$ cat src/rtl/pipeline_defs_pkg.sv
// ----------------------------------------------------------------------------
// pipeline_defs
//   Shared definitions for the instruction fetch front end: datapath widths,
//   fetch-state encoding, and the {pc, pc4, instr} entry carried from the
//   prefetch queue to the IF/ID register.
// ----------------------------------------------------------------------------
package pipeline_defs;

    localparam int unsigned PC_WIDTH    = 32;
    localparam int unsigned INSTR_WIDTH = 32;

    // Fetch sequencer states
    typedef enum logic [1:0] {
        IDLE  = 2'd0,   // queue full, no request outstanding
        FETCH = 2'd1,   // request to fpc outstanding
        DROP  = 2'd2    // stale request outstanding after a redirect
    } fetch_state_e;

    // One prefetched instruction
    typedef struct packed {
        logic [PC_WIDTH-1:0]    pc;
        logic [PC_WIDTH-1:0]    pc4;
        logic [INSTR_WIDTH-1:0] instr;
    } fetch_entry_t;

    // Sequential successor of a word address; wraps modulo 2^PC_WIDTH
    function automatic logic [PC_WIDTH-1:0] pc_plus4(input logic [PC_WIDTH-1:0] pc);
        return pc + PC_WIDTH'(4);
    endfunction

endpackage

$ cat src/rtl/fetch_fifo.sv
// ----------------------------------------------------------------------------
// fetch_fifo
//   DEPTH-entry register-array FIFO of fetch entries with a registered head
//   read port. The head registers are loaded with the entry that will be at
//   the front after this edge, so a pop shows the next entry in the following
//   cycle without a bubble.
//
//   Ports
//     clock, reset_0 : clock, asynchronous active-high reset
//     push/push_entry: write one entry at the tail
//     pop            : consume the head (ignored when empty)
//     flush          : discard all entries; overrides push and pop
//     valid          : head entry is valid
//     head           : current head entry
//     count          : number of occupied entries
// ----------------------------------------------------------------------------
module fetch_fifo
    import pipeline_defs::*;
#(
    parameter int unsigned DEPTH = 4
) (
    input  logic                   clock,
    input  logic                   reset_0,
    input  logic                   push,
    input  fetch_entry_t           push_entry,
    input  logic                   pop,
    input  logic                   flush,
    output logic                   valid,
    output fetch_entry_t           head,
    output logic [$clog2(DEPTH):0] count
);

    localparam int unsigned      PTR_W = $clog2(DEPTH);
    localparam int unsigned      CNT_W = PTR_W + 1;
    localparam logic [CNT_W-1:0] FULL  = CNT_W'(DEPTH);

    fetch_entry_t     mem [DEPTH];
    logic [PTR_W-1:0] rd_ptr;
    logic [PTR_W-1:0] wr_ptr;
    logic [PTR_W-1:0] rd_next;
    logic [CNT_W-1:0] count_next;
    logic             do_push;
    logic             do_pop;
    fetch_entry_t     head_next;

    // Effective operations and the head/occupancy after this edge
    always_comb begin
        do_push    = push && !flush;
        do_pop     = pop && valid && !flush;
        rd_next    = rd_ptr + PTR_W'(do_pop);
        count_next = count + CNT_W'(do_push) - CNT_W'(do_pop);
        // The entry being written becomes the head only when the queue would
        // otherwise be empty; in that case it bypasses the array.
        if (do_push && (wr_ptr == rd_next)) begin
            head_next = push_entry;
        end else begin
            head_next = mem[rd_next];
        end
    end

    // Storage array; contents are qualified by count, so no reset needed
    always_ff @(posedge clock) begin
        if (do_push) begin
            mem[wr_ptr] <= push_entry;
        end
    end

    // Pointers, occupancy and registered head port
    always_ff @(posedge clock or posedge reset_0) begin
        if (reset_0) begin
            rd_ptr <= '0;
            wr_ptr <= '0;
            count  <= '0;
            valid  <= 1'b0;
            head   <= '0;
        end else if (flush) begin
            rd_ptr <= '0;
            wr_ptr <= '0;
            count  <= '0;
            valid  <= 1'b0;
        end else begin
            rd_ptr <= rd_next;
            wr_ptr <= wr_ptr + PTR_W'(do_push);
            count  <= count_next;
            valid  <= (count_next != '0);
            head   <= head_next;
        end
    end

    // The sequencer never requests a word it has no room for
    a_no_push_when_full: assert property (
        @(posedge clock) disable iff (reset_0) !(do_push && (count == FULL))
    );

endmodule

$ cat src/rtl/fetch_queue.sv
// ----------------------------------------------------------------------------
// fetch_queue
//   Instruction prefetch buffer between a variable-latency instruction memory
//   and the IF/ID register. Fetches sequential words into a small FIFO,
//   absorbs memory wait states and decode stalls, and flushes/refetches on a
//   redirect from ID.
//
//   Ports
//     clock, reset_0            : clock, asynchronous active-high reset
//     imem_req, imem_addr       : fetch request; held until imem_ack
//     imem_ack, imem_data       : memory completion and returned word
//     redirect, redirect_pc     : branch/jump taken in ID; new fetch address
//     stall                     : IF/ID hold, head is not consumed
//     valid_out                 : head entry valid
//     pc_out, pc4_out, instr_out: head entry fields
//     fill_count                : occupied entries
// ----------------------------------------------------------------------------
module fetch_queue
    import pipeline_defs::*;
#(
    parameter int unsigned         DEPTH    = 4,
    parameter logic [PC_WIDTH-1:0] RESET_PC = 32'h0000_0000
) (
    input  logic                   clock,
    input  logic                   reset_0,
    output logic                   imem_req,
    output logic [PC_WIDTH-1:0]    imem_addr,
    input  logic                   imem_ack,
    input  logic [INSTR_WIDTH-1:0] imem_data,
    input  logic                   redirect,
    input  logic [PC_WIDTH-1:0]    redirect_pc,
    input  logic                   stall,
    output logic                   valid_out,
    output logic [PC_WIDTH-1:0]    pc_out,
    output logic [PC_WIDTH-1:0]    pc4_out,
    output logic [INSTR_WIDTH-1:0] instr_out,
    output logic [$clog2(DEPTH):0] fill_count
);

    localparam int unsigned      CNT_W = $clog2(DEPTH) + 1;
    localparam logic [CNT_W-1:0] FULL  = CNT_W'(DEPTH);

    fetch_state_e        state;
    fetch_state_e        state_next;
    logic [PC_WIDTH-1:0] fpc;
    logic [PC_WIDTH-1:0] fpc_next;
    logic [PC_WIDTH-1:0] addr_next;
    logic                req_next;
    logic                push;
    logic                pop;
    logic [CNT_W-1:0]    count_after;
    logic                has_room;
    fetch_entry_t        push_entry;
    fetch_entry_t        head;

    // Queue operations this cycle; a redirect suppresses both
    always_comb begin
        pop         = valid_out && !stall && !redirect;
        push        = (state == FETCH) && imem_ack && !redirect;
        count_after = fill_count + CNT_W'(push) - CNT_W'(pop);
        has_room    = (count_after < FULL);
        push_entry  = '{pc: fpc, pc4: pc_plus4(fpc), instr: imem_data};
    end

    // Next-state, next fetch address and next request
    always_comb begin
        state_next = state;
        fpc_next   = fpc;
        req_next   = 1'b0;
        addr_next  = imem_addr;

        if (redirect) begin
            fpc_next = redirect_pc;
        end else if (push) begin
            fpc_next = pc_plus4(fpc);
        end

        case (state)
            IDLE: begin
                // An ack here is a protocol error and is ignored
                if (redirect || has_room) begin
                    state_next = FETCH;
                end
            end
            FETCH: begin
                if (redirect) begin
                    // Without ack the request cannot be withdrawn: wait it out
                    state_next = imem_ack ? FETCH : DROP;
                end else if (imem_ack && !has_room) begin
                    state_next = IDLE;
                end
            end
            DROP: begin
                if (imem_ack) begin
                    state_next = FETCH;
                end
            end
            default: begin
                state_next = FETCH;
            end
        endcase

        req_next = (state_next != IDLE);
        // DROP keeps presenting the stale address until its ack
        if (state_next == FETCH) begin
            addr_next = fpc_next;
        end
    end

    // Sequencer state and registered request port
    always_ff @(posedge clock or posedge reset_0) begin
        if (reset_0) begin
            state     <= FETCH;
            fpc       <= RESET_PC;
            imem_req  <= 1'b1;
            imem_addr <= RESET_PC;
        end else begin
            state     <= state_next;
            fpc       <= fpc_next;
            imem_req  <= req_next;
            imem_addr <= addr_next;
        end
    end

    fetch_fifo #(
        .DEPTH (DEPTH)
    ) u_fifo (
        .clock      (clock),
        .reset_0    (reset_0),
        .push       (push),
        .push_entry (push_entry),
        .pop        (pop),
        .flush      (redirect),
        .valid      (valid_out),
        .head       (head),
        .count      (fill_count)
    );

    assign pc_out    = head.pc;
    assign pc4_out   = head.pc4;
    assign instr_out = head.instr;

    // Memory must not complete a request that was never issued
    a_no_ack_in_idle: assert property (
        @(posedge clock) disable iff (reset_0) !((state == IDLE) && imem_ack)
    );

endmodule

$ cat config.mk
export PLATFORM = ihp-sg13g2
export DESIGN_NAME = fetch_queue
export DESIGN_NICKNAME = d
export VERILOG_FILES = /design/src/rtl/pipeline_defs_pkg.sv /design/src/rtl/fetch_fifo.sv /design/src/rtl/fetch_queue.sv
export SDC_FILE = /design/constraint.sdc
export NUM_CORES = 1
export LEC_CHECK = 0
export BUFFER_PORTS_ARGS = -buffer_cell sg13g2_buf_2
export CORE_AREA = 24 24 342 345
export CTS_CLUSTER_SIZE = 7
export DETAILED_ROUTE_END_ITERATION = 10
export DIE_AREA = 0 0 366 369
export GPL_TIMING_DRIVEN = 1
export PLACE_DENSITY_LB_ADDON = 0.15
export SLEW_MARGIN = 20
export SYNTH_ARGS = -nofsm -noshare
export SYNTH_HDL_FRONTEND = slang
export SYNTH_SLANG_ARGS = --single-unit
$ cat constraint.sdc
create_clock -name clock -period 7.05 [get_ports clock]
set_input_delay 0.705 -clock clock [delete_from_list [all_inputs] [get_ports clock]]
set_output_delay 0.705 -clock clock [all_outputs]
set_load 0.1 [all_outputs]
==> results of run 1 <==
synth_stat cells, types with 2 or more instances:
| cell | n | area share |
|---|---|---|
| dfrbpq_1 | 545 | 0.59 |
| mux2_1 | 297 | 0.12 |
| nand2_1 | 276 | 0.044 |
| o21ai_1 | 149 | 0.030 |
| buf_1 | 95 | 0.015 |
| mux4_1 | 94 | 0.079 |
| a22oi_1 | 89 | 0.021 |
| buf_2 | 79 | 0.016 |
| nor2_1 | 57 | 0.0092 |
| xnor2_1 | 49 | 0.016 |
| a21oi_1 | 29 | 0.0058 |
| buf_4 | 26 | 0.0084 |
| buf_8 | 20 | 0.010 |
| inv_1 | 19 | 0.0023 |
| nor3_1 | 16 | 0.0032 |
| xor2_1 | 15 | 0.0048 |
| nand3_1 | 14 | 0.0028 |
| and4_1 | 9 | 0.0029 |
| nand4_1 | 9 | 0.0022 |
| nor4_1 | 9 | 0.0022 |
| and2_1 | 6 | 0.0012 |
| a21o_1 | 5 | 0.0014 |
| nand2b_1 | 5 | 0.0010 |
| or3_1 | 4 | 0.0011 |
| a221oi_1 | 3 | 0.00097 |
| nor2b_1 | 3 | 0.00060 |
| nor4_2 | 3 | 0.0014 |
| buf_16 | 2 | 0.0020 |
| nand3b_1 | 2 | 0.00056 |
registers in the layout (all words and copies together) (netlist names):
signal	count
u_fifo.mem	376
u_fifo.head	94
fpc	32
imem_addr	32
u_fifo.count	3
state	2
u_fifo.rd_ptr	2
u_fifo.wr_ptr	2
imem_req	1
u_fifo.valid	1
kinds of logic after synthesis:
group | synth area share
DFF | 0.592
and+or+nand+nor | 0.0740
xor gates and xnor gates | 0.0206
buffers and inverters | 0.0545
AOI/OAI and AO/OA | 0.0596
other | 0.000161
muxes | 0.199
worst min path at each step:
stage	endpoint
2_1_floorplan	u_fifo.mem[2][35]$_DFFE_PP_
3_5_place_dp	u_fifo.mem[2][46]$_DFFE_PP_
4_1_cts	u_fifo.mem[2][46]$_DFFE_PP_
3_3_place_gp	u_fifo.mem[2][91]$_DFFE_PP_
5_1_grt	u_fifo.mem[1][60]$_DFFE_PP_
6_report	u_fifo.mem[2][62]$_DFFE_PP_
power breakdown:
group / switching, mW / total (mW) / internal, mW
Sequential: 0.442 / 6.22 / 5.78
Clock: 0.964 / 2.96 / 2.00
Combinational: 1.81 / 2.88 / 1.07
cell type report:
class	count	share of cell area
multi-input combinational	1147	0.299
inverter	20	0.00208
tie	376	0.0512
sequential	545	0.501
clock inverter	1	0.000102
timing repair buffer	418	0.0638
clock buffer	97	0.0826
critical path: cells and delay by family:
family / cells / cell delay, ns
buffers and inverters: 5 / 1.54
and+or+nand+nor: 2 / 0.32
muxes: 1 / 0.32
xor gates and xnor gates: 1 / 0.25
AOI/OAI and AO/OA: 2 / 0.15
through the flow:
stage	util	cell area, sq um	hold WS, ns	setup WS, ns	power, mW
after global routing	0.528	53300	0.294	3.75	12.5
final	0.528	53300	0.282	3.95	12.1
after CTS	0.528	53300	0.282	3.97	12.1
after global placement	0.484	48900	0.272	3.67	9.12
after detailed placement	0.484	48900	0.275	3.60	9.16
after floorplan	-	47800	0.262	3.26	8.47
metal layers:
metal | vias up | wire length (um) | GRT usage
Metal4 | 2 | 649 | 0.000186
Metal1 | 8302 | - | -
Metal3 | 113 | 41500 | 0.145
Metal2 | 7457 | 48100 | 0.206
Metal5 | - | 22 | 0
==> results.ini, run 1 <==
[timing]
slew-limit-headroom = 0.476
drv_slew = 0
setup_viol = 0
final.min_clock_period_ns = 3.10
drv_fanout = 1
rsz0062_at_grt = no
timing.fmax_ghz = 0.322
finalClockSkew_ns = 0.0106
period_share = 0.440
worstMarginPinSlew_ns = 1.31
hold_violations = 0
setup_tns_ns = 0

[run_status]
violations = max-fanout violations
status = finished with violations

[detailed_routing]
totalWireLength_um = 90200
wl_per_cell_um = 34.6
drtAntennaViolNets = 0
drtIter0Drc = 597
drtPass1Iterations = 5
drcViolationCount = 0
viasPerCell = 6.10
vias = 15900

[die]
initial_core_util = 0.447
die_y_um = 369
die_w_um = 366
core_area_sq_um = 101000
placementRows = 84
taps = 0
ioPinCount = 202
dieArea_sq_um = 135000

[cells_and_area]
fin_cells = 2604
syn2layout_area_growth_pct = 18.1
drive_gt1_frac = 0.116
regArea_sq_um = 26700
antenna_cells = 0
layout.cells.most_common = dfrbpq_1
layout.cells.most_common_list = dfrbpq_1 (545), tiehi (376), mux2_1 (297)
multi_input_area_sq_um = 15900
nFillCells = 5336
nNetsFinal = 2672

[setup_path]
critical_path_class = primary input to flop
cp.required_ns = 7.26
startpoint = stall
cpMostUsedCell = buf_1
rrSetupSlack_ns = 4.04
crit_path_end_kind = flop
arrival_ns = 3.31
slowest_stage = buf_1
r2r-start = state[1]$_DFF_PP0_
r2r_cells = 6
critPathLaunchType = primary input
r2r-end = u_fifo.mem[2][21]$_DFFE_PP_
path_max_fanout = 8
path_cells = buf_2 > nand2b_1 > nor2_1 > xnor2_1 > buf_1 > buf_1 > buf_1 > buf_1 > mux4_1 > a22oi_1 > o21ai_1
crit_end = u_fifo.head[56]$_DFFE_PP0N_
slowest_delay_ns = 0.41

[clocking]
cts_buffers = 95
ctsHtreeMaxLevel = 4
clock_sinks = 545
clk-insertion-delay-late_ns = 0.34
cts_hold_buf = 0
cts_buffer_depth = 3
clkTransAtPathRegs_ns = 0.02
cts_setup_buffers = 0
cts_tree = done
cts-resized-gates = 0
root_buffer = buf_16

[global_route]
grt_pass1_vias = 17600
grtUsageTotal = 0.0866
grt_pass1_wl_um = 135000
grt_max_degree = 17
grt_antenna_before_repair = 0
grt-ovfl-total = 0

[pwr]
p_leak_nw = 3350
powerDensity_nw_per_um2 = 226
vdd_ir_drop_max_mv = 3.50

[yosys]
avgSynthCellArea_sq_um = 23.3
ys_seq_area_frac = 0.592
netlist_instances = 1935
synth_cell_types = 35
synthFlopType = dfrbpq_1
synth.ff_latch_count = 545
syn_area_sq_um = 45100
ys_warn_count = 1

[place]
place.port_buffers = 201
gp_congestion = 0.515
placed_cells = 2506
dp_hpwl_um = 69200

[worst_hold_path]
hold_start = u_fifo.mem[2][62]$_DFFE_PP_
hold_depth = 2
hold_path.class = flop to flop

[run]
cap_violations = 0

No activity file was read; power rests on OpenSTA's default activity.
==> inputs of run 2 (changes only) <==
==> constraint.sdc (replaced) <==
create_clock -name clock -period 2.6 [get_ports clock]
set_input_delay 0.26 -clock clock [delete_from_list [all_inputs] [get_ports clock]]
set_output_delay 0.26 -clock clock [all_outputs]
set_load 0.1 [all_outputs]
==> results.ini, run 2 (synthesis results as in run 1) <==
[timing]
setup_viol = 0  ; unchanged
hold_violations = 0  ; unchanged
slew-limit-headroom = 0.745  ; +0.269
setup_tns_ns = 0  ; unchanged
period_share = 0.786
worstMarginPinSlew_ns = 0.639  ; -0.674 ns
drv_fanout = 1  ; unchanged
final.min_clock_period_ns = 2.04
finalClockSkew_ns = 0.00838  ; -0.00221 ns
drv_slew = 0  ; unchanged
timing.fmax_ghz = 0.489
rsz0062_at_grt = no

[setup_path]
slowest_stage = nor2_1
r2r_cells = 7  ; +1
crit_end = imem_addr[9]$_DFFE_PP0P_
crit_family = simple AND/OR/NAND/NOR gates
arrival_ns = 2.26  ; -1.05 ns
crit_path_end_kind = flop
path_cells = nor2_1 > nand2_1 > mux2_1 > mux2_1 > nor2_1 > buf_2 > mux2_1
rrSetupSlack_ns = 0.56  ; -3.48 ns
critPathLaunchType = flop
crit_buf_inv = 1  ; -4
path_depth = 7  ; -4
r2r-start = state[1]$_DFF_PP0_
slowest_delay_ns = 0.49  ; +0.08 ns
r2r-end = imem_addr[9]$_DFFE_PP0P_
cp.required_ns = 2.82  ; -4.44 ns
cpMostUsedCell = mux2_1
path_max_fanout = 7  ; -1
startpoint = state[1]$_DFF_PP0_
critical_path_class = flop to flop

[clocking]
clkTransAtPathRegs_ns = 0.02  ; about the same
clock_sinks = 545  ; unchanged
cts_buffers = 95  ; unchanged
cts_tree = done
root_buffer = buf_16
cts_buffer_depth = 3  ; unchanged
ctsHtreeMaxLevel = 4  ; unchanged
cts-resized-gates = 0  ; unchanged
cts_hold_buf = 0  ; unchanged
clk-insertion-delay-late_ns = 0.34  ; about the same
cts_setup_buffers = 0  ; unchanged

[global_route]
grtUsageTotal = 0.0886  ; +0.00195
use_metal3 = 0.147  ; +0.00160
grt_pass1_wl_um = 137000  ; +1.7%
grt_pass1_vias = 17600  ; unchanged
grt-ovfl-total = 0  ; unchanged
grt_busiest_layer = Metal2
use_metal2 = 0.213  ; +0.00635
metal4_usage = 0.000527  ; +0.000341
grt_antenna_before_repair = 0  ; unchanged
grt_max_degree = 17  ; unchanged

[cells_and_area]
fin_cells = 2646  ; +1.6%
syn2layout_area_growth_pct = 19.5
largest-register = u_fifo.mem
final_cell_area_sq_um = 53900  ; +1.1%
largestRegisters = u_fifo.mem: 376 flops, u_fifo.head: 94 flops
layout.cells.most_common_list = dfrbpq_1 (545), tiehi (376), mux2_1 (297)
layout.cells.most_common = dfrbpq_1
largest_reg_flops = 376  ; unchanged
drive_gt1_frac = 0.135  ; +0.0182
nNetsFinal = 2714  ; +1.6%
antenna_cells = 0  ; unchanged

[pwr]
comb_power_share = 0.242  ; +0.003
powerDensity_nw_per_um2 = 609  ; +170%
clkPwrFrac = 0.245  ; about the same
p_int_mw = 24.1  ; +170%
vdd_ir_drop_max_mv = 16.0  ; +360%
p_leak_nw = 3320  ; -0.81%
p_seq_frac = 0.513  ; -0.003
p_sw_frac = 0.267  ; about the same
p_sw_mw = 8.75  ; +170%
finalPower_mw = 32.8  ; +170%

[run_status]
violations = max-fanout violations
status = finished with violations

[detailed_routing]
viasPerCell = 6.11  ; +0.29%
drtPass1Iterations = 4  ; -1
vias = 16200  ; +1.9%
drtAntennaViolNets = 0  ; unchanged
totalWireLength_um = 92400  ; +2.5%
drtIter0Drc = 615  ; +3.0%
wl_per_cell_um = 34.9  ; +0.86%
drcViolationCount = 0  ; unchanged

[place]
gp_congestion = 0.520  ; +1.0%
place.port_buffers = 201  ; unchanged
placed_cells = 2548  ; +1.7%
post_dp_cell_area_sq_um = 49500  ; +1.2%
dp_hpwl_um = 70600  ; +2.0%

[die]
core_area_sq_um = 101000  ; unchanged
placementRows = 84  ; unchanged
die_w_um = 366  ; unchanged
die_y_um = 369  ; unchanged
dieArea_sq_um = 135000  ; unchanged
ioPinCount = 202  ; unchanged
initial_core_util = 0.447  ; unchanged
taps = 0  ; unchanged

[worst_hold_path]
hold_path.class = primary input to flop

[run]
cap_violations = 0  ; unchanged

[run 2: cell count changes in the layout (fill, tap and decap cells not counted)]
| cell | delta |
|---|---|
| inv_1 | -1 |
| buf_1 | -10 |
| buf_4 | +14 |
| inv_2 | +1 |
| buf_8 | +8 |
| buf_2 | +30 |
[run 2: per-stage QoR]
step	utilization	setup WS, ns	hold slack, ns
finish	0.534	0.557	0.121
global route	0.534	0.344	0.0564
CTS	0.534	0.486	0.0614
detailed placement	0.490	0.467	0.276
global placement	0.490	0.531	0.271
floorplan	-	0.669	0.262
[run 2: layout make-up]
cell class                 instances  area, sq um
multi-input combinational       1147        15900
inverter                          20          112
sequential                       545        26700
clock inverter                     1         5.44
timing repair buffer             460         3990
tie                              376         2730
clock buffer                      97         4400
fill                            5299        47000
[run 2: per-layer routing]
layer   routed length, um  vias to the layer above
Metal5                  5                        -
Metal4               1060                        2
Metal3              41900                      163
Metal2              49400                     7629
Metal1                  -                     8383
[run 2: how the worst min path moves through the flow]
stage	from	endpoint	slack (ns)	cells after the start
detailed placement	u_fifo.mem[2][40]$_DFFE_PP_	u_fifo.mem[2][40]$_DFFE_PP_	0.28	2
CTS	redirect_pc[8]	fpc[8]$_DFF_PP0_	0.06	3
global placement	u_fifo.mem[3][42]$_DFFE_PP_	u_fifo.mem[3][42]$_DFFE_PP_	0.27	2
global route	redirect_pc[4]	fpc[4]$_DFF_PP0_	0.06	3
finish	redirect_pc[5]	fpc[5]$_DFF_PP0_	0.12	3
floorplan	u_fifo.mem[2][35]$_DFFE_PP_	u_fifo.mem[2][35]$_DFFE_PP_	0.26	2
[run 2: worst register-to-register path, stage by stage, from the launching register on]
cell      delay [ns]
dfrbpq_1        0.19
nor2_1          0.08
nand2_1         0.27
mux2_1          0.23
mux2_1          0.18
nor2_1          0.49
buf_2           0.29
mux2_1          0.19
[run 2: power groups by stage]
stage,Sequential [mW],Combinational [mW],Clock (mW)
detailed placement,16.9,8.00,0
floorplan,19.3,3.65,0
finish,16.8,7.94,8.03
global placement,16.9,7.93,0
CTS,16.9,8.04,8.10
global route,17.1,8.47,8.40
==> inputs of run 3 (changes only) <==
==> constraint.sdc (replaced) <==
create_clock -name clock -period 2.1 [get_ports clock]
set_input_delay 0.21 -clock clock [delete_from_list [all_inputs] [get_ports clock]]
set_output_delay 0.21 -clock clock [all_outputs]
set_load 0.1 [all_outputs]
==> results.ini, run 3 (synthesis results as in run 1) <==
[global_route]
grt_busiest_layer = Metal2
grt_antenna_before_repair = 0  ; unchanged
grt-ovfl-total = 0  ; unchanged
grtUsageTotal = 0.0892  ; +0.000632
grt_pass1_vias = 17900  ; +1.4%
metal4_usage = 0  ; -0.000527
grt_max_degree = 17  ; unchanged
grt_pass1_wl_um = 138000  ; +0.71%
use_metal3 = 0.148  ; +0.000676
use_metal2 = 0.215  ; +0.00251

[clocking]
clk-insertion-delay-late_ns = 0.35  ; about the same
cts-resized-gates = 0  ; unchanged
cts_setup_buffers = 0  ; unchanged
clock_sinks = 545  ; unchanged
cts_buffer_depth = 3  ; unchanged
ctsHtreeMaxLevel = 4  ; unchanged
cts_tree = done
cts_hold_buf = 0  ; unchanged
cts_buffers = 95  ; unchanged
clkTransAtPathRegs_ns = 0.02  ; about the same
root_buffer = buf_16

[setup_path]
path_max_fanout = 6  ; -1
startpoint = fpc[11]$_DFF_PP0_
cpMostUsedCell = and4_1
r2r_cells = 6  ; -1
r2r-start = fpc[11]$_DFF_PP0_
crit_buf_inv = 1  ; unchanged
slowest_stage = and4_1
slowest_delay_ns = 0.32  ; -0.17 ns
r2r-end = u_fifo.mem[2][61]$_DFFE_PP_
crit_end = u_fifo.mem[2][61]$_DFFE_PP_
arrival_ns = 2.05  ; -0.21 ns
path_cells = and4_1 > and4_1 > nand4_1 > xnor2_1 > buf_1 > mux2_1
path_depth = 6  ; -1
cp.required_ns = 2.32  ; -0.50 ns
critical_path_class = flop to flop
rrSetupSlack_ns = 0.27  ; -0.29 ns
critPathLaunchType = flop
crit_path_end_kind = flop
crit_family = simple AND/OR/NAND/NOR gates

[cells_and_area]
nNetsFinal = 2752  ; +1.4%
syn2layout_area_growth_pct = 20.1
largest_reg_flops = 376  ; unchanged
drive_gt1_frac = 0.137  ; +0.00257
layout.cells.most_common_list = dfrbpq_1 (545), tiehi (376), mux2_1 (297)
antenna_cells = 0  ; unchanged
layout.cells.most_common = dfrbpq_1
largestRegisters = u_fifo.mem: 376 flops, u_fifo.head: 94 flops
nFillCells = 5261  ; -0.72%
largest-register = u_fifo.mem

[timing]
drv_slew = 0  ; unchanged
rsz0062_at_grt = no
slew-limit-headroom = 0.830  ; +0.0853
timing.fmax_ghz = 0.546  ; +12%
hold_violations = 0  ; unchanged
setup_tns_ns = 0  ; unchanged
setup_viol = 0  ; unchanged
drv_fanout = 1  ; unchanged
worstMarginPinSlew_ns = 0.425  ; -0.214 ns
final.min_clock_period_ns = 1.83  ; -0.212 ns
period_share = 0.872  ; +0.0860
finalClockSkew_ns = 0.0154  ; +0.00706 ns

[detailed_routing]
vias = 16400  ; +1.6%
drtPass1Iterations = 5  ; +1
drcViolationCount = 0  ; unchanged
routed-wl-metal4_um = 1010  ; -5.1%
dr_wl_metal3_um = 42200  ; +0.66%
wl_metal2_um = 49400  ; -0.14%
wl_per_cell_um = 34.5  ; -1.3%
drtAntennaViolNets = 0  ; unchanged
totalWireLength_um = 92600  ; +0.16%
viasPerCell = 6.12  ; +0.18%
drtIter0Drc = 725  ; +18%

[die]
die_y_um = 369  ; unchanged
taps = 0  ; unchanged
ioPinCount = 202  ; unchanged
core_area_sq_um = 101000  ; unchanged
die_w_um = 366  ; unchanged
dieArea_sq_um = 135000  ; unchanged
initial_core_util = 0.447  ; unchanged
placementRows = 84  ; unchanged

[place]
dp_hpwl_um = 71400  ; +1.2%
place.port_buffers = 201  ; unchanged
gp_congestion = 0.518  ; -0.46%

[pwr]
comb_power_share = 0.243  ; about the same
clkPwrFrac = 0.245  ; about the same
p_leak_nw = 3310  ; -0.26%
finalPower_mw = 40.7  ; +24%
p_sw_frac = 0.267  ; +0.000490
p_int_mw = 29.8  ; +24%
p_sw_mw = 10.9  ; +24%
vdd_ir_drop_max_mv = 12.8  ; -20%
p_seq_frac = 0.512  ; about the same
powerDensity_nw_per_um2 = 751  ; +23%

[run_status]
violations = max-fanout violations
status = finished with violations

[run]
cap_violations = 0  ; unchanged

[worst_hold_path]
hold_path.class = primary input to flop

run 3: per-stage QoR:
| stage | setup WS (ns) | cell area (sq um) | util | hold slack, ns | cells |
|---|---|---|---|---|---|
| 2_1_floorplan | 0.219 | 47800 | - | 0.262 | 2310 |
| 3_3_place_gp | 0.306 | 49700 | 0.493 | 0.270 | 2584 |
| 3_5_place_dp | 0.273 | 49700 | 0.493 | 0.276 | 2584 |
| 4_1_cts | 0.287 | 54100 | 0.536 | 0.0179 | 2682 |
| 5_1_grt | 0.121 | 54200 | 0.537 | 0.00175 | 2684 |
| 6_report | 0.269 | 54200 | 0.537 | 0.0679 | 2684 |
run 3: power groups by stage:
stage / clock (mW) / sequential [mW] / combinational [mW]
floorplan: 0 / 23.9 / 4.52
global placement: 0 / 20.9 / 9.86
detailed placement: 0 / 21.0 / 9.94
CTS: 10.0 / 20.9 / 9.99
global route: 10.4 / 21.2 / 10.5
finish: 9.94 / 20.8 / 9.88
run 3: worst min-delay path by stage:
stage / startpoint / slack (ns) / cells after the start / to
floorplan: u_fifo.mem[2][35]$_DFFE_PP_ / 0.26 / 2 / u_fifo.mem[2][35]$_DFFE_PP_
global placement: u_fifo.mem[1][44]$_DFFE_PP_ / 0.27 / 2 / u_fifo.mem[1][44]$_DFFE_PP_
detailed placement: u_fifo.mem[2][55]$_DFFE_PP_ / 0.28 / 2 / u_fifo.mem[2][55]$_DFFE_PP_
CTS: redirect_pc[23] / 0.02 / 3 / fpc[23]$_DFF_PP0_
global route: imem_data[21] / 0.002 / 2 / u_fifo.mem[1][21]$_DFFE_PP_
finish: redirect_pc[9] / 0.07 / 3 / fpc[9]$_DFF_PP0_
run 3: metal layers:
layer | up-vias | part of all wire
Metal1 | 8487 | -
Metal2 | 7792 | 0.53
Metal3 | 160 | 0.46
Metal4 | 0 | 0.011
Metal5 | - | 0
run 3: layout make-up:
cell class,instances,area [sq um],area share
Multi-Input combinational cell,1147,15900,0.294
Clock inverter,1,5.44,0.000101
Sequential cell,545,26700,0.493
Timing Repair Buffer,498,4280,0.0791
Inverter,20,112,0.00208
Clock buffer,97,4400,0.0812
Tie cell,376,2730,0.0504
run 3: worst min-delay path: stages:
cell and delay, ns:
buf_2 0.06, nand2_1 0.04, o21ai_1 0.06
